==> src/rtl/ser_pkg.sv <==
// ---------------------------------------------------------------------------
// ser_pkg
// Shared definitions for the bit serializer: FSM state encodings and the
// default level driven on the serial line while no word is being shifted.
// No ports (package).
// ---------------------------------------------------------------------------
package ser_pkg;

    typedef enum logic [1:0] {
        ST_IDLE   = 2'b00,
        ST_SHIFT  = 2'b01,
        ST_PARITY = 2'b10
    } ser_state_e;

    localparam logic SER_IDLE_BIT = 1'b0;

endpackage : ser_pkg

==> src/rtl/bit_serializer_if.sv <==
// ---------------------------------------------------------------------------
// bit_serializer_if
// Bundle of the word handshake and the serial output of bit_serializer.
//   word_in / word_valid / word_ready : parallel word handshake
//   bit_out / bit_valid / last_bit    : serial line towards a bit detector
//   busy                              : shifter active or hold occupied
// Modports:
//   master : word source / serial sink (testbench, upstream logic)
//   slave  : the serializer itself
// ---------------------------------------------------------------------------
interface bit_serializer_if #(
    parameter int WIDTH = 8
) ();

    logic [WIDTH-1:0] word_in;
    logic             word_valid;
    logic             word_ready;
    logic             bit_out;
    logic             bit_valid;
    logic             last_bit;
    logic             busy;

    modport master (
        output word_in, word_valid,
        input  word_ready, bit_out, bit_valid, last_bit, busy
    );

    modport slave (
        input  word_in, word_valid,
        output word_ready, bit_out, bit_valid, last_bit, busy
    );

endinterface : bit_serializer_if

==> src/rtl/ser_hold_buf.sv <==
// ---------------------------------------------------------------------------
// ser_hold_buf
// One-entry hold register that parks the next word while the shifter is
// still busy with the current one.
//   clk      : clock, posedge
//   rst      : synchronous active-low reset (clears the full flag only)
//   load     : capture data_in, buffer becomes full
//   drain    : buffer content is taken this edge
//   data_in  : word to park
//   data_out : parked word
//   full     : buffer holds a word
// load and drain on the same edge replace the content and keep full set;
// data_out still shows the old word during that cycle so the drain side
// reads the right value.
// ---------------------------------------------------------------------------
module ser_hold_buf #(
    parameter int WIDTH = 8
) (
    input  logic             clk,
    input  logic             rst,
    input  logic             load,
    input  logic             drain,
    input  logic [WIDTH-1:0] data_in,
    output logic [WIDTH-1:0] data_out,
    output logic             full
);

    logic [WIDTH-1:0] data_q, data_d;
    logic             full_q, full_d;

    always_comb begin
        data_d = data_q;
        full_d = full_q;
        if (load) begin
            data_d = data_in;
            full_d = 1'b1;
        end else if (drain) begin
            full_d = 1'b0;
        end
    end

    always_ff @(posedge clk) begin
        if (!rst) begin
            full_q <= 1'b0;
        end else begin
            full_q <= full_d;
        end
    end

    // Payload needs no reset: it is only ever read while full_q is set.
    always_ff @(posedge clk) begin
        data_q <= data_d;
    end

    assign data_out = data_q;
    assign full     = full_q;

endmodule : ser_hold_buf

==> src/rtl/bit_serializer.sv <==
// ---------------------------------------------------------------------------
// bit_serializer
// Parallel-to-serial front end for the bit-level sequence detectors. Words
// are taken over a valid/ready handshake and shifted out MSB first, one bit
// per clock, on a registered serial line. A one-entry hold buffer lets the
// next word follow the current one without an idle cycle.
//
// Ports:
//   clk : clock, all logic on posedge
//   rst : synchronous active-low reset
//   ser : bit_serializer_if.slave
//         word_in/word_valid/word_ready  word handshake (ready = hold empty)
//         bit_out/bit_valid/last_bit     registered serial output
//         busy                           shifter active or hold occupied
//
// Optional feature macro: SER_PARITY_EN
//   defined   : an even-parity bit (^word) follows bit 0 of every word and
//               carries last_bit.
//   undefined : words are exactly WIDTH bits, no PARITY state.
// ---------------------------------------------------------------------------
module bit_serializer
    import ser_pkg::*;
#(
    parameter int   WIDTH    = 8,
    parameter logic IDLE_BIT = SER_IDLE_BIT
) (
    input  logic               clk,
    input  logic               rst,
    bit_serializer_if.slave    ser
);

    localparam int CW = $clog2(WIDTH + 1);

    ser_state_e       state_q, state_d;
    logic [WIDTH-1:0] shreg_q, shreg_d;
    logic [CW-1:0]    cnt_q, cnt_d;
    logic             bit_out_q, bit_out_d;
    logic             bit_valid_q, bit_valid_d;
    logic             last_bit_q, last_bit_d;
    logic             busy_q, busy_d;
    logic             word_ready_q, word_ready_d;
`ifdef SER_PARITY_EN
    logic             par_q, par_d;
`endif

    logic             accept;
    logic             end_word;
    logic             bypass;
    logic             load_sh;
    logic             hold_load;
    logic             hold_drain;
    logic             hold_full;
    logic             hold_full_next;
    logic [WIDTH-1:0] hold_data;
    logic [WIDTH-1:0] load_word;

    assign accept = ser.word_valid & word_ready_q;

    // end_word: the cycle showing the final bit of a word.
`ifdef SER_PARITY_EN
    assign end_word = (state_q == ST_PARITY);
`else
    assign end_word = (state_q == ST_SHIFT) && (cnt_q == '0);
`endif

    // At the end of a word with nothing parked, an incoming word goes
    // straight into the shifter; otherwise IDLE would see a full hold.
    assign hold_drain     = end_word & hold_full;
    assign bypass         = end_word & ~hold_full & accept;
    assign hold_load      = accept & (state_q != ST_IDLE) & ~bypass;
    assign load_sh        = ((state_q == ST_IDLE) & accept) | hold_drain | bypass;
    assign load_word      = hold_drain ? hold_data : ser.word_in;
    assign hold_full_next = hold_load | (hold_full & ~hold_drain);

    ser_hold_buf #(
        .WIDTH (WIDTH)
    ) u_hold (
        .clk      (clk),
        .rst      (rst),
        .load     (hold_load),
        .drain    (hold_drain),
        .data_in  (ser.word_in),
        .data_out (hold_data),
        .full     (hold_full)
    );

    // State register (plus the registered control outputs).
    always_ff @(posedge clk) begin
        if (!rst) begin
            state_q      <= ST_IDLE;
            cnt_q        <= '0;
            bit_out_q    <= IDLE_BIT;
            bit_valid_q  <= 1'b0;
            last_bit_q   <= 1'b0;
            busy_q       <= 1'b0;
            word_ready_q <= 1'b0;
        end else begin
            state_q      <= state_d;
            cnt_q        <= cnt_d;
            bit_out_q    <= bit_out_d;
            bit_valid_q  <= bit_valid_d;
            last_bit_q   <= last_bit_d;
            busy_q       <= busy_d;
            word_ready_q <= word_ready_d;
        end
    end

    always_ff @(posedge clk) begin
        shreg_q <= shreg_d;
`ifdef SER_PARITY_EN
        par_q   <= par_d;
`endif
    end

    // Next-state logic.
    always_comb begin
        state_d = state_q;
        if (load_sh) begin
            state_d = ST_SHIFT;
        end else if (end_word) begin
            state_d = ST_IDLE;
`ifdef SER_PARITY_EN
        end else if ((state_q == ST_SHIFT) && (cnt_q == '0)) begin
            state_d = ST_PARITY;
`endif
        end
    end

    // Datapath and output logic. bit_out_q always mirrors the bit that
    // shreg_q[WIDTH-1] held when it was loaded or shifted in.
    always_comb begin
        shreg_d      = shreg_q;
        cnt_d        = cnt_q;
        bit_out_d    = IDLE_BIT;
        bit_valid_d  = 1'b0;
        last_bit_d   = 1'b0;
`ifdef SER_PARITY_EN
        par_d        = par_q;
`endif
        if (load_sh) begin
            shreg_d     = load_word;
            cnt_d       = CW'(WIDTH - 1);
            bit_out_d   = load_word[WIDTH-1];
            bit_valid_d = 1'b1;
`ifdef SER_PARITY_EN
            par_d       = ^load_word;
`endif
        end else if (state_q == ST_SHIFT) begin
            if (cnt_q != '0) begin
                shreg_d     = shreg_q << 1;
                cnt_d       = cnt_q - CW'(1);
                bit_out_d   = shreg_q[WIDTH-2];
                bit_valid_d = 1'b1;
`ifndef SER_PARITY_EN
                last_bit_d  = (cnt_q == CW'(1));
`endif
            end
`ifdef SER_PARITY_EN
            else begin
                bit_out_d   = par_q;
                bit_valid_d = 1'b1;
                last_bit_d  = 1'b1;
            end
`endif
        end
        busy_d       = (state_d != ST_IDLE);
        word_ready_d = ~hold_full_next;
    end

    assign ser.bit_out    = bit_out_q;
    assign ser.bit_valid  = bit_valid_q;
    assign ser.last_bit   = last_bit_q;
    assign ser.busy       = busy_q;
    assign ser.word_ready = word_ready_q;

endmodule : bit_serializer

==> src/flat_wrapper.sv <==
// flat-port wrapper written by rule: the top's interface ports become plain ports
module bit_serializer_flat import ser_pkg::*;
#(
    parameter int   WIDTH    = 8,
    parameter logic IDLE_BIT = SER_IDLE_BIT
)
  (clk, rst, ser_word_in, ser_word_valid, ser_word_ready, ser_bit_out, ser_bit_valid, ser_last_bit, ser_busy);
  bit_serializer_if #(.WIDTH(WIDTH)) ser_i ();
  input  logic clk;
  input  logic rst;
  input wire logic [$bits(ser_i.word_in)-1:0] ser_word_in;
  input wire logic [$bits(ser_i.word_valid)-1:0] ser_word_valid;
  output wire logic [$bits(ser_i.word_ready)-1:0] ser_word_ready;
  output wire logic [$bits(ser_i.bit_out)-1:0] ser_bit_out;
  output wire logic [$bits(ser_i.bit_valid)-1:0] ser_bit_valid;
  output wire logic [$bits(ser_i.last_bit)-1:0] ser_last_bit;
  output wire logic [$bits(ser_i.busy)-1:0] ser_busy;
  assign ser_i.word_in = ser_word_in;
  assign ser_i.word_valid = ser_word_valid;
  assign ser_word_ready = ser_i.word_ready;
  assign ser_bit_out = ser_i.bit_out;
  assign ser_bit_valid = ser_i.bit_valid;
  assign ser_last_bit = ser_i.last_bit;
  assign ser_busy = ser_i.busy;
  bit_serializer #(.WIDTH(WIDTH), .IDLE_BIT(IDLE_BIT)) u_core (.clk(clk), .rst(rst), .ser(ser_i));
endmodule
==> config.mk <==
export PLATFORM = ihp-sg13g2
export DESIGN_NAME = bit_serializer_flat
export DESIGN_NICKNAME = d
export VERILOG_FILES = /design/src/rtl/ser_pkg.sv /design/src/rtl/bit_serializer_if.sv /design/src/rtl/ser_hold_buf.sv /design/src/rtl/bit_serializer.sv /design/src/flat_wrapper.sv
export SDC_FILE = /design/constraint.sdc
export NUM_CORES = 1
export LEC_CHECK = 0
export BUFFER_PORTS_ARGS = -buffer_cell sg13g2_buf_4
export CORE_UTILIZATION = 57
export DETAILED_ROUTE_END_ITERATION = 8
export GPL_TIMING_DRIVEN = 0
export PLACE_DENSITY = 0.89
export SYNTH_ARGS = -nofsm -noshare
export SYNTH_HDL_FRONTEND = slang
export SYNTH_HIERARCHICAL = 1
export SYNTH_SLANG_ARGS = --single-unit
==> constraint.sdc <==
create_clock -name clk -period 1.39 [get_ports clk]
set_input_delay 0.278 -clock clk [delete_from_list [all_inputs] [get_ports clk]]
set_output_delay 0.278 -clock clk [all_outputs]
set_load 0.005 [all_outputs]
==> Yosys cells after proc, flatten, opt, wreduce, memory -nomap -nowiden <==
Index checks and enable logic that the tools add are counted.
{ "totals": {"register_bits": 27, "in_bits": 11, "output_inout_bits": 5, "word_cells": 62} }
{ "op_classes": {"addsub": 1, "eq_ne": 2, "muxes": 17, "bitwise_logic": 18, "n_reduce_logical": 13} }
{ "op_table": {"columns": ["cell", "n"], "rows": [
  ["$mux W7", 3],
  ["$reduce_bool A2 Y1", 5],
  ["$mux W3", 3],
  ["$and A1 B1 Y1", 8],
  ["$mux W1", 8],
  ["$mux W8", 1],
  ["$not A1 Y1", 7],
  ["$eq A4 B1 Y1 const B", 1],
  ["$logic_not A4 Y1", 1],
  ["$mux W2", 2],
  ["$reduce_and A2 Y1", 2],
  ["$reduce_bool A4 Y1", 1],
  ["$reduce_or A4 Y1", 1],
  ["$sub A4 B1 Y4 const B", 1],
  ["$or A1 B1 Y1", 3],
  ["$eq A2 B1 Y1 const B", 1],
  ["$logic_not A2 Y1", 1],
  ["$reduce_or A2 Y1", 1],
  ["$logic_and A1 B1 Y1", 1]
]} }

==> Logic depth before layout (Yosys ltp) <==
Gate-level depths: netlist of the first run.
{ "depth": {"ltp_word": 8, "ltp_mapped": 7, "mapped_depth_nobuf": 5} }

==> Hierarchy <==
The synthesis of the first run kept the hierarchy.
{ "modules_own_cells": {"columns": ["mod", "instances", "cells_each", "area_each_um2", "seq_area_each_um2"], "rows": [
  ["bit_serializer", 1, 108, 1683.5, 783.8],
  ["ser_hold_buf", 1, 23, 667.7, 440.9]
]} }

==> Least setup slack after synthesis of the first run <==
Ideal clock, no wire load.
{ "synth_path": {"path_type": "flip-flop to flip-flop", "from": "register u_core.cnt_q[2]", "to": "register u_core.u_hold.data_q[7], in the netlist u_core/u_hold/data_out[7]", "setup_ns": 0.122, "arrival_ns": 1.036, "required_ns": 1.268, "setup_slack_ns": 0.233, "path_stages_with_launch": 7, "n_path_buf": 2, "synth_period_minus_slack_ns": 1.157, "cell_sequence": "dfrbpq_1 > nor4_2 > nand2_2 > buf_4 > a21oi_1 > buf_16 > mux2_1"} }
{ "synth_via": {"elab_chain_cells": 6} }
{ "synth_lines": {"columns": ["element", "line", "text"], "rows": [
  ["start: declaration", "bit_serializer.sv:36", "logic [CW-1:0] cnt_q, cnt_d;"],
  ["start signal: assignment", "bit_serializer.sv:99", "cnt_q <= cnt_d;"],
  ["$logic_not A4 Y1", "bit_serializer.sv:63", "assign end_word = (state_q == ST_SHIFT) && (cnt_q == '0);"],
  ["$logic_and A1 B1 Y1", "bit_serializer.sv:63", null],
  ["$and A1 B1 Y1 (2 in series)", "bit_serializer.sv:69", "assign bypass = end_word & ~hold_full & accept;"],
  ["$not A1 Y1", "bit_serializer.sv:70", "assign hold_load = accept & (state_q != ST_IDLE) & ~bypass;"],
  ["$and A1 B1 Y1", "bit_serializer.sv:70", null],
  ["named net u_core.hold_load", "bit_serializer.sv:50", "logic hold_load;"],
  ["end signal: assignment", "ser_hold_buf.sv:52", "data_q <= data_d;"],
  ["end: declaration", "ser_hold_buf.sv:28", "logic [WIDTH-1:0] data_q, data_d;"]
]} }
The timed path passes the listed nets, and every way through them passes these cells.
A chain may end at the register's enable or synchronous reset.

==> impl_results.md, run 1 <==
* Setup violators final at 0
* Fin nets at around 200
* Clock buffer depth at 2
* Largest net degree at the start of global routing at 9
* Clock network fraction of total power at roughly 14%
* Highest Clock Rate at 774 MHz
* Total negative slack at 0 ns
* Register area share after synthesis at 52.1%
* DIE HEIGHT at between 90 and 100 µm
* Die W at 99.2 µm
* Crit path buffers/inverters at 4
* CP startpoint kind: register
* Commonest non-fill, non-tap cells in the layout: tiehi (25), dfrbpq_1 (21), inv_1 (20)
* CTS root buffer: buf_2
* RSZ-0062 raised after global routing: no
* Hold Violations, Final at 0
* Critical Path RT at approximately 1.5 ns
* Actual slew at the worst max-slew pin at around 0.19 ns
* Fin crit period at 1.29 ns
* Well-Tap Cells at 0
* # diodes at 0
* P_leak at around 80 nW
* Area of the core at around 3900 µm²
* Simple-gate share of the synthesized area at around 14%
* Status: finished clean
* Antenna-violating nets left at 0
* Total die area at just under 10000 µm²
* Comb power frac at a little over an eighth
* XOR/XNOR Fraction of Synth Area at 0%
* Avg Cell Area, Syn at roughly 18 µm²
* Worst setup EP type: register
* Relative slew slack at between 90% and 100%
* Net Sw Power at between 300 and 400 µW
* Worst skew pair latency at between 0.2 and 0.25 ns
* Most frequent CP cell: buf_4
* Number of global-route vias before repair at between 1000 and 1500
* Post-route setup slack at between 0.09 and 0.1 ns
* Min Hold Slack at 0.215 ns
* CP max-delay cell: dfrbpq_1
* Hold-fix buffers, CTS at 0
* Via/cell ratio at 6.07
* Synthesis-stage register bit count at 25
* Clock Sink Count at 25
* Syn Std Cell Area at approximately 2400 µm²
* Initial DRC count at 133
* Initial antenna violation count at 0
* Max-cap violation count at 0
* Unique masters post-synth at 29
* CP peak stage delay at approximately 0.29 ns
* Power Density at ~570 nW/µm²
* Post-detail-place hpwl at about 3200 µm
* Synth warn at 5
* Pins over their fanout limit at 0
* DP Worst Slack at -0.344 ns
* Cell count after synthesis at roughly 130
* Worst hold path class: input port to register
* Final worst-path cycle share at 93.0%
* Most frequently used flop master after synthesis: dfrbpq_1
* VDD IR max at 0.00417 V
* Fin Clk Skew at 0.00595 ns
* I/O pin count at 16
* Reg power frac at roughly 72%
* Total wire length at roughly 4300 µm
* GRT Overall Usage at under 10%
* Overflow after GRT at 0
* Complex-gate fraction of the synthesized area at between 10% and 20%
* Placed insts at 175
* Crit-path cells: and2_1, nand2_2, buf_4, buf_4, a21oi_2, buf_16, buf_8, mux2_1
* CP max FO at 8
* P_int at 1.35 mW
* First-pass GRT wire length at slightly below 7000 µm
* Initial core utilization at around three fifths
* Sw frac at 19.0%
* Worst path arrival time at about 1.4 ns
* Slew Viols, Final at 0
* Drt wl/cell at between 20 and 25 µm
* Drt pass-1 iters at 4
* Total CTS buffers at 5
* Mux cell area share after synthesis at 8.64%
* Post-route insts no fill at about 190
* Detailed-route via count at around 1100
* Commonest non-fill, non-tap cell in the layout: tiehi
* CTS tree: built
* # DRC at 0
* Largest family of logic cells by synthesized area: compound AO/OA/AOI/OAI gates
* Port bufs at 15
* CP delay by family, top: buffers and inverters
* Reg clk slew, reported paths at ~0.070 ns
* Share of cells above drive strength 1 at around a fifth
* Crit Path Category: register to register
* H-tree lvl count at 2
* Row Count at 16
* Area Growth Syn to Fin at 23.7%
* GPL Wtd Cong at 0.459
-- state kept, by name (all words and copies together) (netlist names) --
| name | cells |
|---|---|
| u_core/u_hold/full | 1 |
| u_core/ser.bit_out | 1 |
| u_core/shreg_q | 7 |
| u_core/ser.last_bit | 1 |
| u_core/u_hold/data_out | 8 |
| u_core/cnt_q | 4 |
| u_core/ser.word_ready | 1 |
| u_core/ser.bit_valid | 1 |
| u_core/ser.busy | 1 |
-- cell usage after synthesis, types with 2 or more instances --
library cell  number  area share [%]
dfrbpq_1          25              52
inv_1             17             3.9
a21oi_1           16             6.2
mux2_1             9             6.9
nor2_1             9             2.8
a221oi_1           6             3.7
a22oi_1            6             2.8
and2_1             5             1.9
o21ai_1            4             1.5
buf_4              3             1.9
nand2_1            3            0.93
nand2b_1           3             1.2
nand3_1            3             1.2
a21o_1             2             1.1
and4_1             2             1.2
buf_1              2            0.62
mux2_2             2             1.7
nand2_2            2            0.93
tiehi              2            0.62
-- per-layer routing --
layer	wire, µm	GRT usage (%)	vias to the layer above
Metal5	9	0	-
Metal3	1750	9.35	60
Metal2	2250	19.1	512
Metal1	-	-	562
Metal4	326	0	2
-- area by class of cell --
class                      count  area [µm²]
sequential                    25        1230
fill                         167         953
multi-input combinational     80         913
timing repair buffer          25         316
tie                           25         181
buffer                         7         112
inverter                      17        92.5
clock buffer                   5        45.4
clock inverter                 3        16.3
-- timing repair --
item,in CTS,in global routing
pin swaps,2,3
setup buffers,2,2
cloned,0,0
endpoints found under the setup margin,9,7
resized for setup,9,2
-- metrics by stage --
step	utilization, %	area (µm²)	total power [mW]
6_report	75.3	2910	1.66
5_1_grt	75.3	2910	1.74
4_1_cts	74.6	2880	1.66
3_5_place_dp	72.0	2780	1.43
3_3_place_gp	70.9	2740	1.41
2_1_floorplan	-	2520	1.35
-- worst register-to-register path, delay by kind of cell (launching register included) --
family	cells	stage delay, ns
buf+inv	4	0.37
simple gates	2	0.25
compound gates	1	0.12
flops	1	0.29
mux	1	0.16
-- logic make-up after synthesis --
family,after synthesis
mux,11
compound gates,35
simple gates,34
other cells,2
flops,25
buf+inv,24
-- worst paths after layout --
kind / to / cells past startpoint / slack (ns) / from
worst max-delay path: u_core/u_hold/data_out[3] / 8 / 0.1 / u_core/ser.busy
worst max register to register: u_core/u_hold/data_out[3] / 8 / 0.1 / u_core/ser.busy
worst min-delay path: u_core/u_hold/full / 3 / 0.21 / rst
worst min register to register: u_core/shreg_q[3] / 2 / 0.31 / u_core/shreg_q[3]
-- power groups by stage --
stage | combinational (mW) | clock, mW | sequential [mW]
2_1_floorplan | 0.150 | 0 | 1.20
3_3_place_gp | 0.197 | 0 | 1.21
3_5_place_dp | 0.213 | 0 | 1.22
4_1_cts | 0.219 | 0.243 | 1.20
5_1_grt | 0.251 | 0.274 | 1.21
6_report | 0.224 | 0.236 | 1.20
Power figures use the tool's default switching activity.
==> inputs of run 2 (changes only) <==
- CORE_UTILIZATION: 57 -> 45
- PLACE_DENSITY: 0.89 -> 0.74
==> impl_results.md, run 2 (same netlist as run 1, synthesis figures left out) <==
* VDD IR max at 0.00712 V (+71%)
* Slew Viols, Final at 0 (unchanged)
* Overflow after GRT at 0 (unchanged)
* Critical Path RT at 1.48 ns (about the same)
* CP max-delay cell: dfrbpq_2
* Post-route insts no fill at 186 (-0.53%)
* Initial core utilization at 48.0% (-13 points)
* Actual slew at the worst max-slew pin at 0.204 ns (+0.0159 ns)
* Total die area at 11500 µm² (+17%)
* Initial DRC count at 97 (-27%)
* Well-Tap Cells at 0 (unchanged)
* Fin crit period at 1.32 ns (+0.0257 ns)
* Drt wl/cell at 22.1 µm (-4.5%)
* Row Count at 18 (+2)
* I/O pin count at 16 (unchanged)
* Largest net degree at the start of global routing at 9 (unchanged)
* Crit Path Category: register to register
* Total CTS buffers at 5 (unchanged)
* Status: finished clean
* Share of cells above drive strength 1 at 21.5% (+0.65 points)
* Clock buffer depth at 2 (unchanged)
* Commonest non-fill, non-tap cell in the layout: tiehi
* Fin nets at 196 (-0.51%)
* GPL Wtd Cong at 0.453 (-1.3%)
* Relative slew slack at 91.8% (-0.63 points)
* Most frequent CP cell: buf_4
* Detailed-route via count at 1078 (-5.1%)
* Post-detail-place hpwl at 3010 µm (-7.4%)
* Hold-fix buffers, CTS at 0 (unchanged)
* Antenna-violating nets left at 0 (unchanged)
* DIE HEIGHT at 107 µm (+8.1%)
* Reg clk slew, reported paths at 0.05 ns (-0.02 ns)
* Placed insts at 175 (unchanged)
* Clock Sink Count at 25 (unchanged)
* CP startpoint kind: register
* First-pass GRT wire length at 6820 µm (-1.7%)
* Hold Violations, Final at 0 (unchanged)
* Highest Clock Rate at 759 MHz (-2.0%)
* Via/cell ratio at 5.80 (-4.6%)
* Worst setup EP type: register
* RSZ-0062 raised after global routing: no
* CTS root buffer: buf_4
* Worst skew pair latency at 0.20 ns (about the same)
* Setup violators final at 0 (unchanged)
* CP peak stage delay at 0.22 ns (-0.07 ns)
* Min Hold Slack at 0.231 ns (+0.0161 ns)
* GRT Overall Usage at 5.55% (-1.2 points)
* Area of the core at 4900 µm² (+27%)
* CP delay by family, top: buffers and inverters
* Total wire length at 4110 µm (-5.0%)
* Pins over their fanout limit at 0 (unchanged)
* # diodes at 0 (unchanged)
* Number of global-route vias before repair at 1087 (+3.1%)
* Total negative slack at 0 ns (unchanged)
* Die W at 107 µm (+8.1%)
* Power Density at 593 nW/µm² (+3.8%)
* Area Growth Syn to Fin at 24.0%
* Crit path buffers/inverters at 4 (unchanged)
* Port bufs at 15 (unchanged)
* Max FFs per register at 8 (unchanged)
* Final worst-path cycle share at 94.8% (+1.8 points)
* H-tree lvl count at 2 (unchanged)
* Crit-path cells: nor4_2, nand2_2, buf_4, buf_2, a21oi_2, buf_16, buf_4, mux2_1
* P_leak at 138 nW (+73%)
* Final Power at 1.73 mW (+4.1%)
* CP max FO at 8 (unchanged)
* Drt pass-1 iters at 4 (unchanged)
* Worst path arrival time at 1.40 ns (about the same)
* # DRC at 0 (unchanged)
* Fin Clk Skew at 0.00252 ns (-0.00343 ns)
* Initial antenna violation count at 0 (unchanged)
* Worst hold path class: input port to register
* Commonest non-fill, non-tap cells in the layout: tiehi (25), buf_4 (24), inv_1 (20), dfrbpq_1 (20), a21oi_1 (15)
* Max-cap violation count at 0 (unchanged)
* CTS tree: built
-- run 2: repair_timing --
action,in CTS,in global routing
pin swaps,2,0
endpoints found under the setup margin,9,7
setup buffers,3,0
gates resized for setup,7,3
hold endpoints to repair,0,0
-- run 2: final timing paths --
| check | startpoint | to | slack (ns) | cells past startpoint |
|---|---|---|---|---|
| worst max-delay path | u_core/cnt_q[1] | u_core/u_hold/data_out[7] | 0.07 | 8 |
| worst min-delay path | rst | u_core/u_hold/full | 0.23 | 3 |
| worst max register to register | u_core/cnt_q[1] | u_core/u_hold/data_out[7] | 0.07 | 8 |
| worst min register to register | u_core/shreg_q[5] | u_core/shreg_q[5] | 0.29 | 2 |
-- run 2: layout make-up --
| type | instances | area (µm²) |
|---|---|---|
| Buffer | 7 | 112 |
| Clock buffer | 5 | 72.6 |
| Clock inverter | 3 | 16.3 |
| Fill cell | 271 | 1980 |
| Inverter | 17 | 92.5 |
| Multi-Input combinational cell | 80 | 913 |
| Sequential cell | 25 | 1230 |
| Tie cell | 25 | 181 |
| Timing Repair Buffer | 24 | 294 |
-- run 2: layer usage --
metal,up-vias,GRT usage (%),wire [µm]
Metal1,559,-,-
Metal2,483,14.9,2200
Metal3,36,8.18,1770
Metal4,0,0,143
Metal5,-,0,0
-- run 2: per-stage QoR --
stage	util (%)	setup slack (ns)	area (µm²)
2_1_floorplan	-	0.233	2520
3_3_place_gp	55.9	0.0604	2740
3_5_place_dp	56.7	-0.341	2780
4_1_cts	59.4	0.0404	2910
5_1_grt	59.5	0.00858	2920
6_report	59.5	0.0719	2920
-- run 2: worst reg2reg max path: stages (launching register included) --
cell      delay (ns)
dfrbpq_2        0.22
nor4_2          0.19
nand2_2         0.09
buf_4           0.09
buf_2           0.12
a21oi_2         0.11
buf_16          0.10
buf_4           0.12
mux2_1          0.17
-- run 2: power by group --
group | switching [mW] | internal, mW | total, mW
combinational | 0.0980 | 0.122 | 0.220
clock | 0.162 | 0.140 | 0.302
sequential | 0.0547 | 1.15 | 1.21
total | 0.315 | 1.41 | 1.73
==> inputs of run 3 (changes only) <==
- CORE_MARGIN: default -> 18
- CORE_UTILIZATION: 45 -> 57
- PLACE_DENSITY: 0.74 -> 0.89
==> impl_results.md, run 3 (same netlist as run 1, synthesis figures left out) <==
* Status: finished clean
* Drt pass-1 iters at 4 (unchanged)
* Sw frac at 18.6% (+0.38 points)
* Port bufs at 15 (unchanged)
* P_leak at 78.1 nW (-43%)
* Slew Viols, Final at 0 (unchanged)
* R2R Path Start: u_core/cnt_q[2]
* DIE HEIGHT at 100 µm (-6.6%)
* Hold Violations, Final at 0 (unchanged)
* Total CTS buffers at 5 (unchanged)
* H-tree lvl count at 2 (unchanged)
* Reg clk slew, reported paths at 0.08 ns (+0.03 ns)
* Crit-path cells: nor4_2, nand2_2, buf_4, buf_4, a21oi_2, buf_16, buf_4, mux2_1
* Detailed-route via count at 1105 (+2.5%)
* Crit path buffers/inverters at 4 (unchanged)
* Area of the core at 3860 µm² (-21%)
* # DRC at 0 (unchanged)
* CP delay by family, top: buffers and inverters
* Largest net degree at the start of global routing at 9 (unchanged)
* Row Count at 16 (-2)
* Commonest non-fill, non-tap cells in the layout: tiehi (25), inv_1 (20), buf_4 (20), dfrbpq_1 (20), a21oi_1 (15)
* CTS root buffer: buf_2
* Worst skew pair latency at 0.20 ns (about the same)
* First-pass GRT wire length at 6690 µm (-1.9%)
* # diodes at 0 (unchanged)
* Area Growth Syn to Fin at 24.3%
* Power Density at 567 nW/µm² (-4.5%)
* Post-detail-place hpwl at 3160 µm (+4.9%)
* Highest Clock Rate at 752 MHz (-0.84%)
* Pins over their fanout limit at 0 (unchanged)
* Reg power frac at 72.5% (+2.7 points)
* Hold path depth at 3 (unchanged)
* CP startpoint kind: register
* Hold-fix buffers, CTS at 0 (unchanged)
* Number of global-route vias before repair at 1044 (-4.0%)
* GPL Wtd Cong at 0.459 (+1.3%)
* Commonest non-fill, non-tap cell in the layout: tiehi
* Drt wl/cell at 21.9 µm (-0.77%)
* Worst reg-to-reg path cell count at 8 (unchanged)
* Setup violators final at 0 (unchanged)
* Hold Crit Endpoint: u_core/u_hold/full
* Most frequent CP cell: buf_4
* Overflow after GRT at 0 (unchanged)
* Total die area at 10000 µm² (-13%)
* Clock network fraction of total power at 13.8% (-3.6 points)
* Fin nets at 200 (+2.0%)
* CP max FO at 8 (unchanged)
* CP max-delay cell: dfrbpq_2
* Share of cells above drive strength 1 at 21.1% (-0.45 points)
* Max FFs per register at 8 (unchanged)
* Crit Path Category: register to register
* Fin crit period at 1.33 ns (+0.0112 ns)
* CTS tree: built
* Via/cell ratio at 5.82 (+0.35%)
* Final Power at 1.66 mW (-4.3%)
* Die W at 100 µm (-6.6%)
* Worst setup EP type: register
* Comb power frac at 13.7% (+1.0 points)
* Antenna-violating nets left at 0 (unchanged)
* Initial antenna violation count at 0 (unchanged)
* Max-cap violation count at 0 (unchanged)
* GRT Overall Usage at 6.31% (+0.75 points)
* Worst R2R Setup Slack at 0.06 ns (about the same)
* Relative slew slack at 91.8% (about the same)
* Actual slew at the worst max-slew pin at 0.206 ns (+0.00137 ns)
* Min-delay src: rst
* I/O pin count at 16 (unchanged)
* Total wire length at 4170 µm (+1.4%)
* P_int at 1.35 mW (-4.7%)
* Final worst-path cycle share at 95.6% (+0.81 points)
* R2R Path End: u_core/u_hold/data_out[3]
* Clock Sink Count at 25 (unchanged)
* Well-Tap Cells at 0 (unchanged)
* Critical Path RT at 1.48 ns (about the same)
* Worst hold path class: input port to register
* VDD IR max at 0.00594 V (-17%)
* Initial core utilization at 60.9% (+13 points)
* Clock buffer depth at 2 (unchanged)
* Fin Clk Skew at 0.00881 ns (+0.00629 ns)
* Net Sw Power at 308 µW (-2.3%)
* Worst path arrival time at 1.42 ns (+0.02 ns)
* Initial DRC count at 110 (+13%)
* Min Hold Slack at 0.230 ns (-0.000683 ns)
* CP peak stage delay at 0.22 ns (about the same)
==> run 3: changes by cell type in the layout (fill, tap and decap cells not counted), sizes merged <==
| cell | change |
|---|---|
| buf | +4 |
==> run 3: per-stage QoR <==
stage / setup TNS (ns) / setup WS (ns) / util, % / area [µm²] / cells
after floorplan: 0 / 0.233 / - / 2520 / 154
after global placement: 0 / 0.0906 / 70.9 / 2740 / 169
after detailed placement: -2.68 / -0.346 / 72.0 / 2780 / 175
after CTS: 0 / 0.0356 / 74.6 / 2880 / 185
after global routing: -0.0115 / -0.00681 / 75.7 / 2920 / 190
final: 0 / 0.0607 / 75.7 / 2920 / 190
==> run 3: final cells by class <==
cell class              count  area, µm²
flip-flops and latches     25       1230
fillers                   168        938
multi-input cells          80        913
repair buffers             28        328
tie cells                  25        181
plain buffers               7        112
inverters                  17       92.5
clock buffers               5       45.4
clock inverters             3       16.3
==> run 3: worst max-delay path by stage <==
stage | from | to | cells past startpoint
3_3_place_gp | u_core/cnt_q[2] | u_core/u_hold/data_out[2] | 6
4_1_cts | u_core/cnt_q[2] | u_core/u_hold/data_out[1] | 8
5_1_grt | u_core/cnt_q[3] | u_core/u_hold/data_out[1] | 8
3_5_place_dp | u_core/cnt_q[0] | u_core/u_hold/data_out[1] | 8
6_report | u_core/cnt_q[2] | u_core/u_hold/data_out[3] | 8
2_1_floorplan | u_core/cnt_q[2] | u_core/u_hold/data_out[7] | 6
==> run 3: worst min-delay path, stage by stage <==
cell and delay [ns]:
buf_4 0.06, inv_1 0.03, a21oi_1 0.03
==> run 3: power by group through the flow <==
stage,sequential (mW),combinational (mW),clock (mW)
after global placement,1.21,0.196,0
final,1.20,0.227,0.229
after CTS,1.20,0.219,0.236
after floorplan,1.20,0.150,0
after global routing,1.21,0.251,0.267
after detailed placement,1.22,0.213,0
==> run 3: what timing repair did <==
action,4_1_cts,5_1_grt
pin swaps,2,3
setup endpoints to repair,9,7
gates cloned,0,0
setup buffers,2,5
resized for setup,9,2
==> run 3: per-layer routing <==
metal	part of all wire (%)	wire, µm	global-route usage, %
Metal2	52	2170	17.0
Metal3	42	1760	9.16
Metal4	5.9	246	0.0498
Metal5	0	0	0
